[src/rtl/sram_axi_if.sv]
// AXI4 channel bundle between a bus master and the SRAM slave.
// Signal names follow the AXI specification so waveforms read naturally.
interface sram_axi_if #(
    parameter int ID_W   = 8,
    parameter int ADDR_W = 32,
    parameter int DATA_W = 32,
    parameter int LEN_W  = 4
);
    logic [ID_W-1:0]     AWID;
    logic [ADDR_W-1:0]   AWADDR;
    logic [LEN_W-1:0]    AWLEN;
    logic [2:0]          AWSIZE;
    logic [1:0]          AWBURST;
    logic                AWVALID;
    logic                AWREADY;

    logic [DATA_W-1:0]   WDATA;
    logic [DATA_W/8-1:0] WSTRB;
    logic                WLAST;
    logic                WVALID;
    logic                WREADY;

    logic [ID_W-1:0]     BID;
    logic [1:0]          BRESP;
    logic                BVALID;
    logic                BREADY;

    logic [ID_W-1:0]     ARID;
    logic [ADDR_W-1:0]   ARADDR;
    logic [LEN_W-1:0]    ARLEN;
    logic [2:0]          ARSIZE;
    logic [1:0]          ARBURST;
    logic                ARVALID;
    logic                ARREADY;

    logic [ID_W-1:0]     RID;
    logic [DATA_W-1:0]   RDATA;
    logic [1:0]          RRESP;
    logic                RLAST;
    logic                RVALID;
    logic                RREADY;

    modport slave (
        input  AWID, AWADDR, AWLEN, AWSIZE, AWBURST, AWVALID,
        output AWREADY,
        input  WDATA, WSTRB, WLAST, WVALID,
        output WREADY,
        output BID, BRESP, BVALID,
        input  BREADY,
        input  ARID, ARADDR, ARLEN, ARSIZE, ARBURST, ARVALID,
        output ARREADY,
        output RID, RDATA, RRESP, RLAST, RVALID,
        input  RREADY
    );

    modport master (
        output AWID, AWADDR, AWLEN, AWSIZE, AWBURST, AWVALID,
        input  AWREADY,
        output WDATA, WSTRB, WLAST, WVALID,
        input  WREADY,
        input  BID, BRESP, BVALID,
        output BREADY,
        output ARID, ARADDR, ARLEN, ARSIZE, ARBURST, ARVALID,
        input  ARREADY,
        input  RID, RDATA, RRESP, RLAST, RVALID,
        output RREADY
    );
endinterface

[src/rtl/sram_axi_slave.sv]
// AXI4 slave fronting a single-port synchronous SRAM, one transaction (read or write) in flight.
// Latency: AR accept -> RVALID 2 cycles, 2 cycles per read beat; 1 cycle per write beat; B the cycle after WLAST.
// Backpressure: RDATA held while RREADY low; SRAM only touched on a W handshake or RD_REQ; AR/AW refused outside IDLE.
module sram_axi_slave #(
    parameter int ID_W   = 8,
    parameter int ADDR_W = 32,
    parameter int DATA_W = 32,
    parameter int LEN_W  = 4,
    parameter int MEM_AW = 14
) (
    input  logic                clk,
    input  logic                rst,
    sram_axi_if.slave           axi,
    output logic                sram_cs,
    output logic                sram_we,
    output logic [DATA_W/8-1:0] sram_bwe,
    output logic [MEM_AW-1:0]   sram_addr,
    output logic [DATA_W-1:0]   sram_wdata,
    input  logic [DATA_W-1:0]   sram_rdata
);
    typedef enum logic [2:0] {IDLE, RD_REQ, RD_DATA, WR_DATA, WR_RESP} state_t;

    localparam logic [MEM_AW-1:0] ADDR_ONE = MEM_AW'(1);
    localparam logic [LEN_W-1:0]  CNT_ONE  = LEN_W'(1);

    state_t              state_q, state_d;
    logic [ID_W-1:0]     id_q;
    logic [MEM_AW-1:0]   addr_q;
    logic [LEN_W-1:0]    len_q;
    logic [1:0]          burst_q;
    logic [LEN_W-1:0]    cnt_q;
    logic                err_q;
    logic                rd_first_q;
    logic [DATA_W-1:0]   rdata_q;

    logic aw_hs, ar_hs, w_hs, r_hs, b_hs, rd_last;
    logic [MEM_AW-1:0] addr_nxt;

    assign aw_hs    = axi.AWVALID && axi.AWREADY;
    assign ar_hs    = axi.ARVALID && axi.ARREADY;
    assign w_hs     = axi.WVALID  && axi.WREADY;
    assign r_hs     = axi.RVALID  && axi.RREADY;
    assign b_hs     = axi.BVALID  && axi.BREADY;
    assign rd_last  = (cnt_q == len_q);
    // FIXED holds the address; INCR and the reserved encoding both step by one word.
    assign addr_nxt = (burst_q == 2'b00) ? addr_q : addr_q + ADDR_ONE;

    // Word-only access: size and sub-word/upper address bits carry no meaning here.
    logic unused_bits;
    assign unused_bits = ^{axi.AWSIZE, axi.ARSIZE,
                           axi.AWADDR[ADDR_W-1:MEM_AW+2], axi.AWADDR[1:0],
                           axi.ARADDR[ADDR_W-1:MEM_AW+2], axi.ARADDR[1:0]};

    always_ff @(posedge clk or posedge rst) begin
        if (rst) state_q <= IDLE;
        else     state_q <= state_d;
    end

    always_comb begin
        state_d = state_q;
        case (state_q)
            IDLE:    if (aw_hs) state_d = WR_DATA;
                     else if (ar_hs) state_d = RD_REQ;
            RD_REQ:  state_d = RD_DATA;
            RD_DATA: if (r_hs) state_d = rd_last ? IDLE : RD_REQ;
            WR_DATA: if (w_hs && axi.WLAST) state_d = WR_RESP;
            WR_RESP: if (b_hs) state_d = IDLE;
            default: state_d = IDLE;
        endcase
    end

    always_comb begin
        axi.AWREADY = 1'b0;
        axi.ARREADY = 1'b0;
        axi.WREADY  = 1'b0;
        axi.BVALID  = 1'b0;
        axi.BID     = '0;
        axi.BRESP   = 2'b00;
        axi.RVALID  = 1'b0;
        axi.RID     = '0;
        axi.RDATA   = '0;
        axi.RRESP   = 2'b00;
        axi.RLAST   = 1'b0;
        sram_cs     = 1'b0;
        sram_we     = 1'b0;
        sram_bwe    = '0;
        sram_addr   = '0;
        sram_wdata  = '0;
        case (state_q)
            IDLE: begin
                // Gated by rst so every output reads 0 during reset.
                axi.AWREADY = !rst;
                axi.ARREADY = !rst && !axi.AWVALID;
            end
            RD_REQ: begin
                sram_cs   = 1'b1;
                sram_addr = addr_q;
            end
            RD_DATA: begin
                axi.RVALID = 1'b1;
                axi.RID    = id_q;
                // First cycle forwards the macro output, later stall cycles replay the captured copy.
                axi.RDATA  = rd_first_q ? sram_rdata : rdata_q;
                axi.RLAST  = rd_last;
            end
            WR_DATA: begin
                axi.WREADY = 1'b1;
                if (axi.WVALID) begin
                    sram_cs    = 1'b1;
                    sram_we    = 1'b1;
                    sram_bwe   = axi.WSTRB;
                    sram_addr  = addr_q;
                    sram_wdata = axi.WDATA;
                end
            end
            WR_RESP: begin
                axi.BVALID = 1'b1;
                axi.BID    = id_q;
                axi.BRESP  = err_q ? 2'b10 : 2'b00;
            end
            default: ;
        endcase
    end

    always_ff @(posedge clk or posedge rst) begin
        if (rst) begin
            id_q       <= '0;
            addr_q     <= '0;
            len_q      <= '0;
            burst_q    <= 2'b00;
            cnt_q      <= '0;
            err_q      <= 1'b0;
            rd_first_q <= 1'b0;
            rdata_q    <= '0;
        end else begin
            rd_first_q <= (state_q == RD_REQ);
            if (rd_first_q) rdata_q <= sram_rdata;
            case (state_q)
                IDLE: begin
                    if (aw_hs) begin
                        id_q    <= axi.AWID;
                        addr_q  <= axi.AWADDR[MEM_AW+1:2];
                        len_q   <= axi.AWLEN;
                        burst_q <= axi.AWBURST;
                        cnt_q   <= '0;
                        err_q   <= 1'b0;
                    end else if (ar_hs) begin
                        id_q    <= axi.ARID;
                        addr_q  <= axi.ARADDR[MEM_AW+1:2];
                        len_q   <= axi.ARLEN;
                        burst_q <= axi.ARBURST;
                        cnt_q   <= '0;
                    end
                end
                RD_DATA: begin
                    if (r_hs && !rd_last) begin
                        cnt_q  <= cnt_q + CNT_ONE;
                        addr_q <= addr_nxt;
                    end
                end
                WR_DATA: begin
                    if (w_hs) begin
                        cnt_q  <= cnt_q + CNT_ONE;
                        addr_q <= addr_nxt;
                        // A WLAST that disagrees with AWLEN is answered with SLVERR.
                        if (axi.WLAST) err_q <= (cnt_q != len_q);
                    end
                end
                default: ;
            endcase
        end
    end
endmodule

[src/flat_wrapper.sv]
// flat-port wrapper written by rule: the top's interface ports become plain ports
module sram_axi_slave_flat 
#(
    parameter int ID_W   = 8,
    parameter int ADDR_W = 32,
    parameter int DATA_W = 32,
    parameter int LEN_W  = 4,
    parameter int MEM_AW = 14
)
  (clk, rst, sram_cs, sram_we, sram_bwe, sram_addr, sram_wdata, sram_rdata, axi_AWID, axi_AWADDR, axi_AWLEN, axi_AWSIZE, axi_AWBURST, axi_AWVALID, axi_AWREADY, axi_WDATA, axi_WSTRB, axi_WLAST, axi_WVALID, axi_WREADY, axi_BID, axi_BRESP, axi_BVALID, axi_BREADY, axi_ARID, axi_ARADDR, axi_ARLEN, axi_ARSIZE, axi_ARBURST, axi_ARVALID, axi_ARREADY, axi_RID, axi_RDATA, axi_RRESP, axi_RLAST, axi_RVALID, axi_RREADY);
  sram_axi_if #(.ID_W(ID_W), .ADDR_W(ADDR_W), .DATA_W(DATA_W), .LEN_W(LEN_W)) axi_i ();
  input  logic clk;
  input  logic rst;
  output logic sram_cs;
  output logic sram_we;
  output logic [DATA_W/8-1:0] sram_bwe;
  output logic [MEM_AW-1:0] sram_addr;
  output logic [DATA_W-1:0] sram_wdata;
  input  logic [DATA_W-1:0] sram_rdata;
  input wire logic [$bits(axi_i.AWID)-1:0] axi_AWID;
  input wire logic [$bits(axi_i.AWADDR)-1:0] axi_AWADDR;
  input wire logic [$bits(axi_i.AWLEN)-1:0] axi_AWLEN;
  input wire logic [$bits(axi_i.AWSIZE)-1:0] axi_AWSIZE;
  input wire logic [$bits(axi_i.AWBURST)-1:0] axi_AWBURST;
  input wire logic [$bits(axi_i.AWVALID)-1:0] axi_AWVALID;
  output wire logic [$bits(axi_i.AWREADY)-1:0] axi_AWREADY;
  input wire logic [$bits(axi_i.WDATA)-1:0] axi_WDATA;
  input wire logic [$bits(axi_i.WSTRB)-1:0] axi_WSTRB;
  input wire logic [$bits(axi_i.WLAST)-1:0] axi_WLAST;
  input wire logic [$bits(axi_i.WVALID)-1:0] axi_WVALID;
  output wire logic [$bits(axi_i.WREADY)-1:0] axi_WREADY;
  output wire logic [$bits(axi_i.BID)-1:0] axi_BID;
  output wire logic [$bits(axi_i.BRESP)-1:0] axi_BRESP;
  output wire logic [$bits(axi_i.BVALID)-1:0] axi_BVALID;
  input wire logic [$bits(axi_i.BREADY)-1:0] axi_BREADY;
  input wire logic [$bits(axi_i.ARID)-1:0] axi_ARID;
  input wire logic [$bits(axi_i.ARADDR)-1:0] axi_ARADDR;
  input wire logic [$bits(axi_i.ARLEN)-1:0] axi_ARLEN;
  input wire logic [$bits(axi_i.ARSIZE)-1:0] axi_ARSIZE;
  input wire logic [$bits(axi_i.ARBURST)-1:0] axi_ARBURST;
  input wire logic [$bits(axi_i.ARVALID)-1:0] axi_ARVALID;
  output wire logic [$bits(axi_i.ARREADY)-1:0] axi_ARREADY;
  output wire logic [$bits(axi_i.RID)-1:0] axi_RID;
  output wire logic [$bits(axi_i.RDATA)-1:0] axi_RDATA;
  output wire logic [$bits(axi_i.RRESP)-1:0] axi_RRESP;
  output wire logic [$bits(axi_i.RLAST)-1:0] axi_RLAST;
  output wire logic [$bits(axi_i.RVALID)-1:0] axi_RVALID;
  input wire logic [$bits(axi_i.RREADY)-1:0] axi_RREADY;
  assign axi_i.AWID = axi_AWID;
  assign axi_i.AWADDR = axi_AWADDR;
  assign axi_i.AWLEN = axi_AWLEN;
  assign axi_i.AWSIZE = axi_AWSIZE;
  assign axi_i.AWBURST = axi_AWBURST;
  assign axi_i.AWVALID = axi_AWVALID;
  assign axi_AWREADY = axi_i.AWREADY;
  assign axi_i.WDATA = axi_WDATA;
  assign axi_i.WSTRB = axi_WSTRB;
  assign axi_i.WLAST = axi_WLAST;
  assign axi_i.WVALID = axi_WVALID;
  assign axi_WREADY = axi_i.WREADY;
  assign axi_BID = axi_i.BID;
  assign axi_BRESP = axi_i.BRESP;
  assign axi_BVALID = axi_i.BVALID;
  assign axi_i.BREADY = axi_BREADY;
  assign axi_i.ARID = axi_ARID;
  assign axi_i.ARADDR = axi_ARADDR;
  assign axi_i.ARLEN = axi_ARLEN;
  assign axi_i.ARSIZE = axi_ARSIZE;
  assign axi_i.ARBURST = axi_ARBURST;
  assign axi_i.ARVALID = axi_ARVALID;
  assign axi_ARREADY = axi_i.ARREADY;
  assign axi_RID = axi_i.RID;
  assign axi_RDATA = axi_i.RDATA;
  assign axi_RRESP = axi_i.RRESP;
  assign axi_RLAST = axi_i.RLAST;
  assign axi_RVALID = axi_i.RVALID;
  assign axi_i.RREADY = axi_RREADY;
  sram_axi_slave #(.ID_W(ID_W), .ADDR_W(ADDR_W), .DATA_W(DATA_W), .LEN_W(LEN_W), .MEM_AW(MEM_AW)) u_core (.clk(clk), .rst(rst), .axi(axi_i), .sram_cs(sram_cs), .sram_we(sram_we), .sram_bwe(sram_bwe), .sram_addr(sram_addr), .sram_wdata(sram_wdata), .sram_rdata(sram_rdata));
endmodule
[config.mk]
export PLATFORM = ihp-sg13g2
export DESIGN_NAME = sram_axi_slave_flat
export DESIGN_NICKNAME = d
export VERILOG_FILES = /design/src/rtl/sram_axi_if.sv /design/src/rtl/sram_axi_slave.sv /design/src/flat_wrapper.sv
export SDC_FILE = /design/constraint.sdc
export NUM_CORES = 1
export LEC_CHECK = 0
export BUFFER_PORTS_ARGS = -buffer_cell sg13g2_buf_2
export CORE_ASPECT_RATIO = 0.75
export CORE_MARGIN = 20
export CORE_UTILIZATION = 42
export DETAILED_ROUTE_END_ITERATION = 7
export GPL_TIMING_DRIVEN = 0
export PLACE_DENSITY = 0.77
export SLEW_MARGIN = 20
export SYNTH_ARGS = -nofsm -noshare
export SYNTH_HDL_FRONTEND = slang
export SYNTH_SLANG_ARGS = --single-unit
[constraint.sdc]
create_clock -name clk -period 4.65 [get_ports clk]
set_input_delay 0.465 -clock clk [delete_from_list [all_inputs] [get_ports clk]]
set_output_delay 0.465 -clock clk [all_outputs]
set_load 0.02 [all_outputs]
==> results of run 1 <==
-- state kept, by name, indices dropped and copies added, names as in the netlist --
name / count
u_core.addr_q: 14
u_core.burst_q: 2
u_core.cnt_q: 4
u_core.err_q: 1
u_core.id_q: 8
u_core.len_q: 4
u_core.rd_first_q: 1
u_core.rdata_q: 32
u_core.state_q: 3
-- routing by layer --
metal | part of all wire [%] | up-vias | global-route usage (%)
Metal4 | 2.7 | 0 | 0.0888
Metal2 | 48 | 1945 | 22.2
Metal1 | - | 2238 | -
Metal3 | 49 | 126 | 17.0
Metal5 | 0 | - | 0
-- critical path, cell delays in order --
cell      delay (ns)
buf_2           0.06
inv_1           0.05
buf_1           0.17
buf_1           0.23
buf_1           0.26
nand3b_1        0.15
buf_4           0.14
inv_8           0.03
buf_1           0.18
and2_1          0.15
buf_8           0.08
buf_1           0.25
buf_8           0.15
buf_1           0.25
mux2_1          0.24
o21ai_1         0.11
a22oi_1         0.07
-- cell type report --
cell class / instances / share of cell area [%]
Buffer: 43 / 3.87
Clock buffer: 17 / 6.96
Clock inverter: 11 / 0.556
Inverter: 16 / 0.926
Multi-Input combinational cell: 334 / 33.3
Sequential cell: 69 / 31.4
Tie cell: 3 / 0.202
Timing Repair Buffer: 280 / 22.8
-- cell usage in the layout, fill, tap and decap left out, drive strengths merged, types with 5 or more instances in the layout --
master / Yosys / final
a21o: 5 / 5
a21oi: 18 / 18
a22oi: 29 / 29
and2: 108 / 108
buf: 43 / 340
dfrbpq: 69 / 69
inv: 16 / 27
mux2: 50 / 50
nand2: 20 / 20
nand3: 8 / 8
nand4: 5 / 5
nor2: 10 / 10
nor2b: 11 / 11
o21ai: 43 / 43
or2: 5 / 5
-- metrics by stage --
stage                     cell area, sq um  setup slack, ns  hold WS, ns  util [%]
after floorplan                       7500             1.99        0.263         -
after global placement                9640             1.41        0.276      57.3
after detailed placement              9960             1.45        0.288      59.1
after CTS                            10800             1.74        0.295      63.9
after global routing                 10800             1.52        0.311      64.0
final                                10800             1.77        0.292      64.0
-- kinds of logic (layout without fill, tap and decap cells) --
family / Yosys count / after routing
compound gates: 96 / 96
xor+xnor: 4 / 4
buf+inv: 59 / 367
flops: 69 / 69
mux: 50 / 50
other cells: 1 / 3
simple gates: 184 / 184
-- synth_stat cells, drive strengths merged (3+ instances only) --
library cell / count / area (sq um)
nor2b: 11 / 99.8
a21oi: 18 / 169
xor2: 4 / 58.1
nand4: 5 / 54.4
buf: 43 / 417
nor2: 10 / 72.6
dfrbpq: 69 / 3380
and3: 4 / 50.8
nand2b: 4 / 36.3
and2: 108 / 980
nand3: 8 / 72.6
nand3b: 3 / 38.1
o21ai: 43 / 390
a21o: 5 / 63.5
inv: 16 / 99.8
nand2: 20 / 145
nor3: 4 / 36.3
a22oi: 29 / 315
or2: 5 / 45.4
mux2: 50 / 907
-- power by group through the flow --
stage	Combinational, uW	Clock (uW)	Sequential [uW]
floorplan	749	0	1250
global placement	1060	0	1270
detailed placement	1130	0	1280
CTS	1140	747	1280
global route	1240	772	1290
finish	1140	738	1280
-- final timing paths --
check | endpoint | slack [ns] | cells past startpoint
setup / recovery | u_core.addr_q[9] | 1.77 | 17
hold / removal | u_core.id_q[3] | 0.29 | 2
setup reg to reg | u_core.addr_q[9] | 2.37 | 14
hold reg to reg | u_core.id_q[3] | 0.29 | 2
max in group asynchronous | u_core.err_q | 3.51 | 5
min in group asynchronous | u_core.addr_q[8] | 0.60 | 3
==> metrics.cfg, run 1 <==
[floorplan]
row_count = 29
die_x_um = 194
pin_count = 284
core_area_sq_mm = 0.0168
start_util_pct = 44.5
die_area_sq_mm = 0.0302
tap_cells = 0
die_h_um = 156

[route]
finalWirelength_um = 22600
postRouteAntennaNets = 0
drc = 0
viasPerCell = 5.57
wl_metal4_um = 616
drtIter0Drc = 252
firstDrtPassIters = 4
num_vias = 4309
avgRoutedWirePerCell_um = 29.2
dr_wl_metal3_um = 11000
drt-metal2-wl_um = 10900

[synth]
synth_xor_area_share_pct = 0.775
yosys.area_share.simple_pct = 22.2
synth_cell_types = 29
yosys_warnings = 1
syn_inst = 463
muxShareOfSynthArea_pct = 12.1
ys_seq_area_share_pct = 45.1
synth_seq_cells = 69
synth_area_per_cell_sq_um = 16.2
synth_compound_area_share_pct = 12.7
ys.flop_type = dfrbpq_1
synth_comb_area_leader = simple AND/OR/NAND/NOR gates
netlist_area_sq_mm = 0.00749

[layout]
syn_to_final_growth_pct = 43.9
nFillCells = 855
num_antenna_cells = 0
seqCellArea_sq_mm = 0.00338
multi_input_area_sq_mm = 0.00358
final_nets = 938
instances_no_fill = 773
drive_gt1_share_pct = 34.9

[clock_network]
cts_made_buffers = 17
clk_latency_ns = 0.30
htree_levels = 4
clockBufferDepth = 2
cts_setup_buffers = 0
clk_pin_slew_ns = 0.03
cts_resized = 0
cts_tree = built
ctsRootBufferMaster = buf_8
cts_hold_buffers = 0
clkSinkCount = 69

[timing]
slew_viol_final = 0
worstMarginPinSlew_ns = 0.407
fmax_mhz = 347
post-route-period-util_pct = 61.9
slew_headroom_pct = 83.8
setup_violations = 0
finalSetupTns_ns = 0
rsz0062_at_grt = no
hold_viol = 0
fin_crit_ns = 2.88
drv_fanout = 1
clock_skew_ns = 0.0158

[critical_path]
cp_max_fo = 8
required_ns = 4.81
start_kind = input pin
crit_type = in2reg
crit_arrival_ns = 3.04
worstSetupEndpointType = flop
worstReg2RegStart = u_core.state_q[0]
startpoint = rst

[hold_path]
hp-class = reg2reg
min-delay-start = u_core.id_q[3]

[power_and_ir_drop]
clkPwrFrac_pct = 23.4
net-switching-power_uw = 929
power.leakage_uw = 0.469
total_power_uw = 3150
pwr-share-seq_pct = 40.5
ir_drop_uv = 2100
p_per_area_mw_per_mm2 = 293
power_frac_comb_pct = 36.1
p_int_uw = 2220
switching_share_pct = 29.5

[placement]
portBuffers = 236
dp_cells = 744
dp_hpwl_um = 18700
routabilityCongestion = 0.647

[global_route]
grt_overflow = 0
grt_max_degree = 17
grt_pass1_vias = 4506
grt_pass1_wl_um = 32800
antenna_found_initial = 0
grtUsageTotal_pct = 9.70

[status]
failed_checks = fanout limit
status = complete, but fails checks

[flow_run]
cap_viol_max_count = 0

(Power assumes the default switching activity.)
==> inputs of run 2 (changes only) <==
Clock period 4.65 ns to 2.8 ns, I/O delays scaled along.
==> metrics.cfg, run 2 (synthesized netlist as in run 1, its figures left out) <==
[status]
status = complete, but fails checks
failed_checks = fanout limit

[timing]
drv_fanout = 1
post-route-period-util_pct = 89.1
worstMarginPinSlew_ns = 0.407
clock_skew_ns = 0.0142
hold_viol = 0
rsz0062_at_grt = no
setup_violations = 0
fin_crit_ns = 2.49
fmax_mhz = 401
slew_headroom_pct = 83.8
slew_viol_final = 0

[placement]
dpl_cell_area_sq_mm = 0.00996
portBuffers = 236
dp_hpwl_um = 18700
routabilityCongestion = 0.647

[power_and_ir_drop]
p_per_area_mw_per_mm2 = 486
switching_share_pct = 29.5
clkPwrFrac_pct = 23.4
power.leakage_uw = 0.469
pwr-share-seq_pct = 40.5
p_int_uw = 3690
ir_drop_uv = 3620
net-switching-power_uw = 1550
power_frac_comb_pct = 36.1

[critical_path]
cp_max_fo = 8
crit_arrival_ns = 2.66
crit_type = in2reg
start_kind = input pin
worstSetupEndpointType = flop
required_ns = 2.96

[clock_network]
clk_pin_slew_ns = 0.03
cts_tree = built
clk_latency_ns = 0.30
htree_levels = 4
ctsRootBufferMaster = buf_8
clkSinkCount = 69
clockBufferDepth = 2
cts_made_buffers = 17

[route]
drt-metal2-wl_um = 11100
dr_wl_metal3_um = 11000
avgRoutedWirePerCell_um = 29.2
wl_metal4_um = 498
finalWirelength_um = 22600
postRouteAntennaNets = 0
drtIter0Drc = 252
drc = 0
viasPerCell = 5.58
firstDrtPassIters = 4
num_vias = 4310

[floorplan]
die_h_um = 156
start_util_pct = 44.5
pin_count = 284
tap_cells = 0
row_count = 29
die_area_sq_mm = 0.0302
core_area_sq_mm = 0.0168
die_x_um = 194

[global_route]
grt_pass1_wl_um = 32800
grt_max_degree = 17
grt_pass1_vias = 4506
antenna_found_initial = 0
grtUsageTotal_pct = 9.70
grt_overflow = 0

[layout]
final_nets = 938
syn_to_final_growth_pct = 43.9
num_antenna_cells = 0
top_register = u_core.rdata_q
top_regs = u_core.rdata_q: 32 flops, u_core.addr_q: 14 flops, u_core.id_q: 8 flops
final_area_sq_mm = 0.0108
fin_util_pct = 64.0
nFillCells = 854
largest_reg_flops = 32
drive_gt1_share_pct = 35.2
final_cell_mix = 244 x buf_2, 108 x and2_1, 71 x buf_1
layout_commonest_cell = buf_2

[flow_run]
cap_viol_max_count = 0

[hold_path]
hp-class = in2reg

[run 2: repair_timing]
action,CTS,global route
setup endpoints to repair,0,5
gates resized for setup,0,2
hold buffers,0,0
setup buffers,0,0
[run 2: stage by stage]
stage	total power (uW)	instances	setup slack (ns)	TNS, ns	hold slack, ns
3_3_place_gp	3880	701	-0.226	-3.49	0.276
6_report	5240	773	0.305	0	0.188
4_1_cts	5260	772	0.0706	0	0.179
2_1_floorplan	3330	465	0.382	0	0.263
5_1_grt	5490	773	0.0970	0	0.158
3_5_place_dp	4010	744	-0.218	-1.03	0.288
[run 2: layout make-up]
| class | instances | area (sq um) | area share, % |
|---|---|---|---|
| Multi-Input combinational cell | 334 | 3580 | 33.3 |
| Sequential cell | 69 | 3380 | 31.4 |
| Timing Repair Buffer | 280 | 2460 | 22.9 |
| Clock buffer | 17 | 749 | 6.95 |
| Buffer | 43 | 417 | 3.87 |
| Inverter | 16 | 99.8 | 0.926 |
| Clock inverter | 11 | 59.9 | 0.556 |
| Tie cell | 3 | 21.8 | 0.202 |
[run 2: worst max-delay path, stage by stage]
cell	delay (ns)
buf_2	0.06
inv_1	0.05
buf_1	0.17
buf_1	0.23
buf_2	0.21
nand3b_1	0.13
buf_4	0.14
inv_8	0.03
buf_1	0.17
and2_1	0.15
buf_8	0.08
buf_1	0.25
buf_8	0.15
buf_2	0.16
mux2_1	0.21
o21ai_1	0.11
a22oi_1	0.07
[run 2: final timing paths]
kind | start | to | slack [ns] | cells past startpoint
worst max-delay path | rst | u_core.addr_q[9] | 0.31 | 17
min in group asynchronous | rst | u_core.addr_q[8] | 0.42 | 3
worst min-delay path | sram_rdata[23] | u_core.rdata_q[23] | 0.19 | 2
max in group asynchronous | rst | u_core.err_q | 1.93 | 5
worst min register to register | u_core.id_q[6] | u_core.id_q[6] | 0.29 | 2
worst max register to register | u_core.state_q[0] | u_core.addr_q[9] | 0.64 | 14
[run 2: per-layer routing]
metal   vias up  global-route usage, %  part of all wire (%)
Metal5        -                      0                     0
Metal1     2235                      -                     -
Metal3      119                   17.0                    49
Metal4        0                 0.0888                   2.2
Metal2     1956                   22.2                    49
[run 2: power by group through the flow]
stage / Clock [uW] / Combinational (uW) / Sequential (uW)
6_report: 1230 / 1890 / 2120
5_1_grt: 1280 / 2060 / 2150
4_1_cts: 1240 / 1900 / 2120
3_5_place_dp: 0 / 1880 / 2130
3_3_place_gp: 0 / 1760 / 2120
2_1_floorplan: 0 / 1240 / 2080
==> inputs of run 3 (changes only) <==
Settings changed: CTS_CLUSTER_DIAMETER from default to 80.
Clock period 2.8 ns to 2.6 ns, I/O delays scaled along.
==> metrics.cfg, run 3 (synthesized netlist as in run 1, its figures left out) <==
[status]
status = complete, but fails checks
failed_checks = fanout limit

[layout]
drive_gt1_share_pct = 35.4
top_register = u_core.rdata_q
top_regs = u_core.rdata_q: 32 flops, u_core.addr_q: 14 flops, u_core.id_q: 8 flops
final_area_sq_mm = 0.0108
syn_to_final_growth_pct = 44.0
final_cell_mix = 246 x buf_2, 108 x and2_1, 69 x buf_1, 69 x dfrbpq_1, 50 x mux2_1
instances_no_fill = 773
fin_util_pct = 64.0
num_antenna_cells = 0
layout_commonest_cell = buf_2
largest_reg_flops = 32
final_nets = 938

[floorplan]
die_h_um = 156
core_area_sq_mm = 0.0168
row_count = 29
pin_count = 284
start_util_pct = 44.5
die_area_sq_mm = 0.0302
tap_cells = 0
die_x_um = 194

[timing]
rsz0062_at_grt = no
drv_fanout = 1
setup_violations = 0
post-route-period-util_pct = 89.6
hold_viol = 0
worstMarginPinSlew_ns = 0.401
fmax_mhz = 429
slew_viol_final = 0
slew_headroom_pct = 84.0
clock_skew_ns = 0.0142
fin_crit_ns = 2.33

[flow_run]
cap_viol_max_count = 0

[global_route]
grt_pass1_vias = 4511
grt_pass1_wl_um = 32800
grtUsageTotal_pct = 9.69
grt_overflow = 0
grt_max_degree = 17
antenna_found_initial = 0

[clock_network]
ctsRootBufferMaster = buf_8
cts_tree = built
cts_hold_buffers = 0
clk_latency_ns = 0.30
htree_levels = 4
cts_made_buffers = 17
clkSinkCount = 69
cts_setup_buffers = 0
clk_pin_slew_ns = 0.03
clockBufferDepth = 2

[critical_path]
crit_chain = buf_2 > inv_1 > buf_1 > buf_2 > buf_2 > nand3b_1 > buf_4 > inv_8 > buf_1 > a22oi_1 > a221oi_1 > buf_4 > buf_1 > buf_8 > buf_1 > o21ai_1 > a22oi_1
crit_arrival_ns = 2.48
r2r_slack_ns = 0.49
required_ns = 2.75
cp_max_fo = 8
max_stage_delay_ns = 0.18
cp_top_family = buffers and inverters
cp_slowest_cell = buf_2
crit_type = in2reg
start_kind = input pin
crit_top_cell = buf_1
worstSetupEndpointType = flop
worst-path-buf-inv = 12
worst-r2r-cell-count = 14
worstReg2RegStart = u_core.state_q[0]
reg2reg_to = u_core.addr_q[1]
worst-path-stages = 17

[placement]
dp_cells = 744
routabilityCongestion = 0.647
dp_hpwl_um = 18700
dpl_cell_area_sq_mm = 0.00996
portBuffers = 236

[route]
viasPerCell = 5.57
postRouteAntennaNets = 0
finalWirelength_um = 22500
drc = 0
avgRoutedWirePerCell_um = 29.2
firstDrtPassIters = 4
drtIter0Drc = 247
num_vias = 4308

[hold_path]
hold_depth = 2
holdPathEnd = u_core.rdata_q[23]
min-delay-start = sram_rdata[23]
hp-class = in2reg

[power_and_ir_drop]
ir_drop_uv = 3900
p_per_area_mw_per_mm2 = 524
power.leakage_uw = 0.469

[run 3: cell types whose count changed in the layout (fill, tap and decap cells not counted)]
cell / delta
buf_1: -2
buf_2: +2
[run 3: layout make-up]
class / instances / area [sq um]
Tie cell: 3 / 21.8
Timing Repair Buffer: 280 / 2470
Fill cell: 852 / 6060
Buffer: 43 / 417
Multi-Input combinational cell: 334 / 3580
Inverter: 16 / 99.8
Clock inverter: 11 / 59.9
Sequential cell: 69 / 3380
Clock buffer: 17 / 749
[run 3: layer usage]
| layer | track usage (%) | wire length (um) | up-vias |
|---|---|---|---|
| Metal1 | - | - | 2238 |
| Metal2 | 22.2 | 10900 | 1953 |
| Metal3 | 17.0 | 11000 | 117 |
| Metal4 | 0.0888 | 616 | 0 |
| Metal5 | 0 | 0 | - |
[run 3: what timing repair did]
item / CTS / global route
setup endpoints to repair: 5 / 5
cloned: 0 / 0
pin swaps: 0 / 0
gates resized for setup: 2 / 2
[run 3: metrics by stage]
| stage | hold slack (ns) | setup slack, ns | power, uW | TNS [ns] |
|---|---|---|---|---|
| finish | 0.168 | 0.270 | 5640 | 0 |
| global route | 0.138 | 0.0427 | 5910 | 0 |
| CTS | 0.159 | 0.112 | 5670 | 0 |
| detailed placement | 0.288 | -0.398 | 4320 | -3.55 |
| global placement | 0.276 | -0.406 | 4170 | -8.48 |
| floorplan | 0.263 | 0.202 | 3580 | 0 |
[run 3: power by group]
group          internal, uW  total (uW)  switching [uW]
Sequential             2120        2280             164
Combinational           928        2040            1110
Clock                   932        1320             390
[run 3: how the worst max path moves through the flow]
stage,from,end
global placement,rst,u_core.addr_q[9]
detailed placement,rst,u_core.addr_q[9]
finish,rst,u_core.addr_q[1]
CTS,rst,u_core.addr_q[9]
global route,rst,u_core.addr_q[1]
floorplan,rst,u_core.addr_q[12]
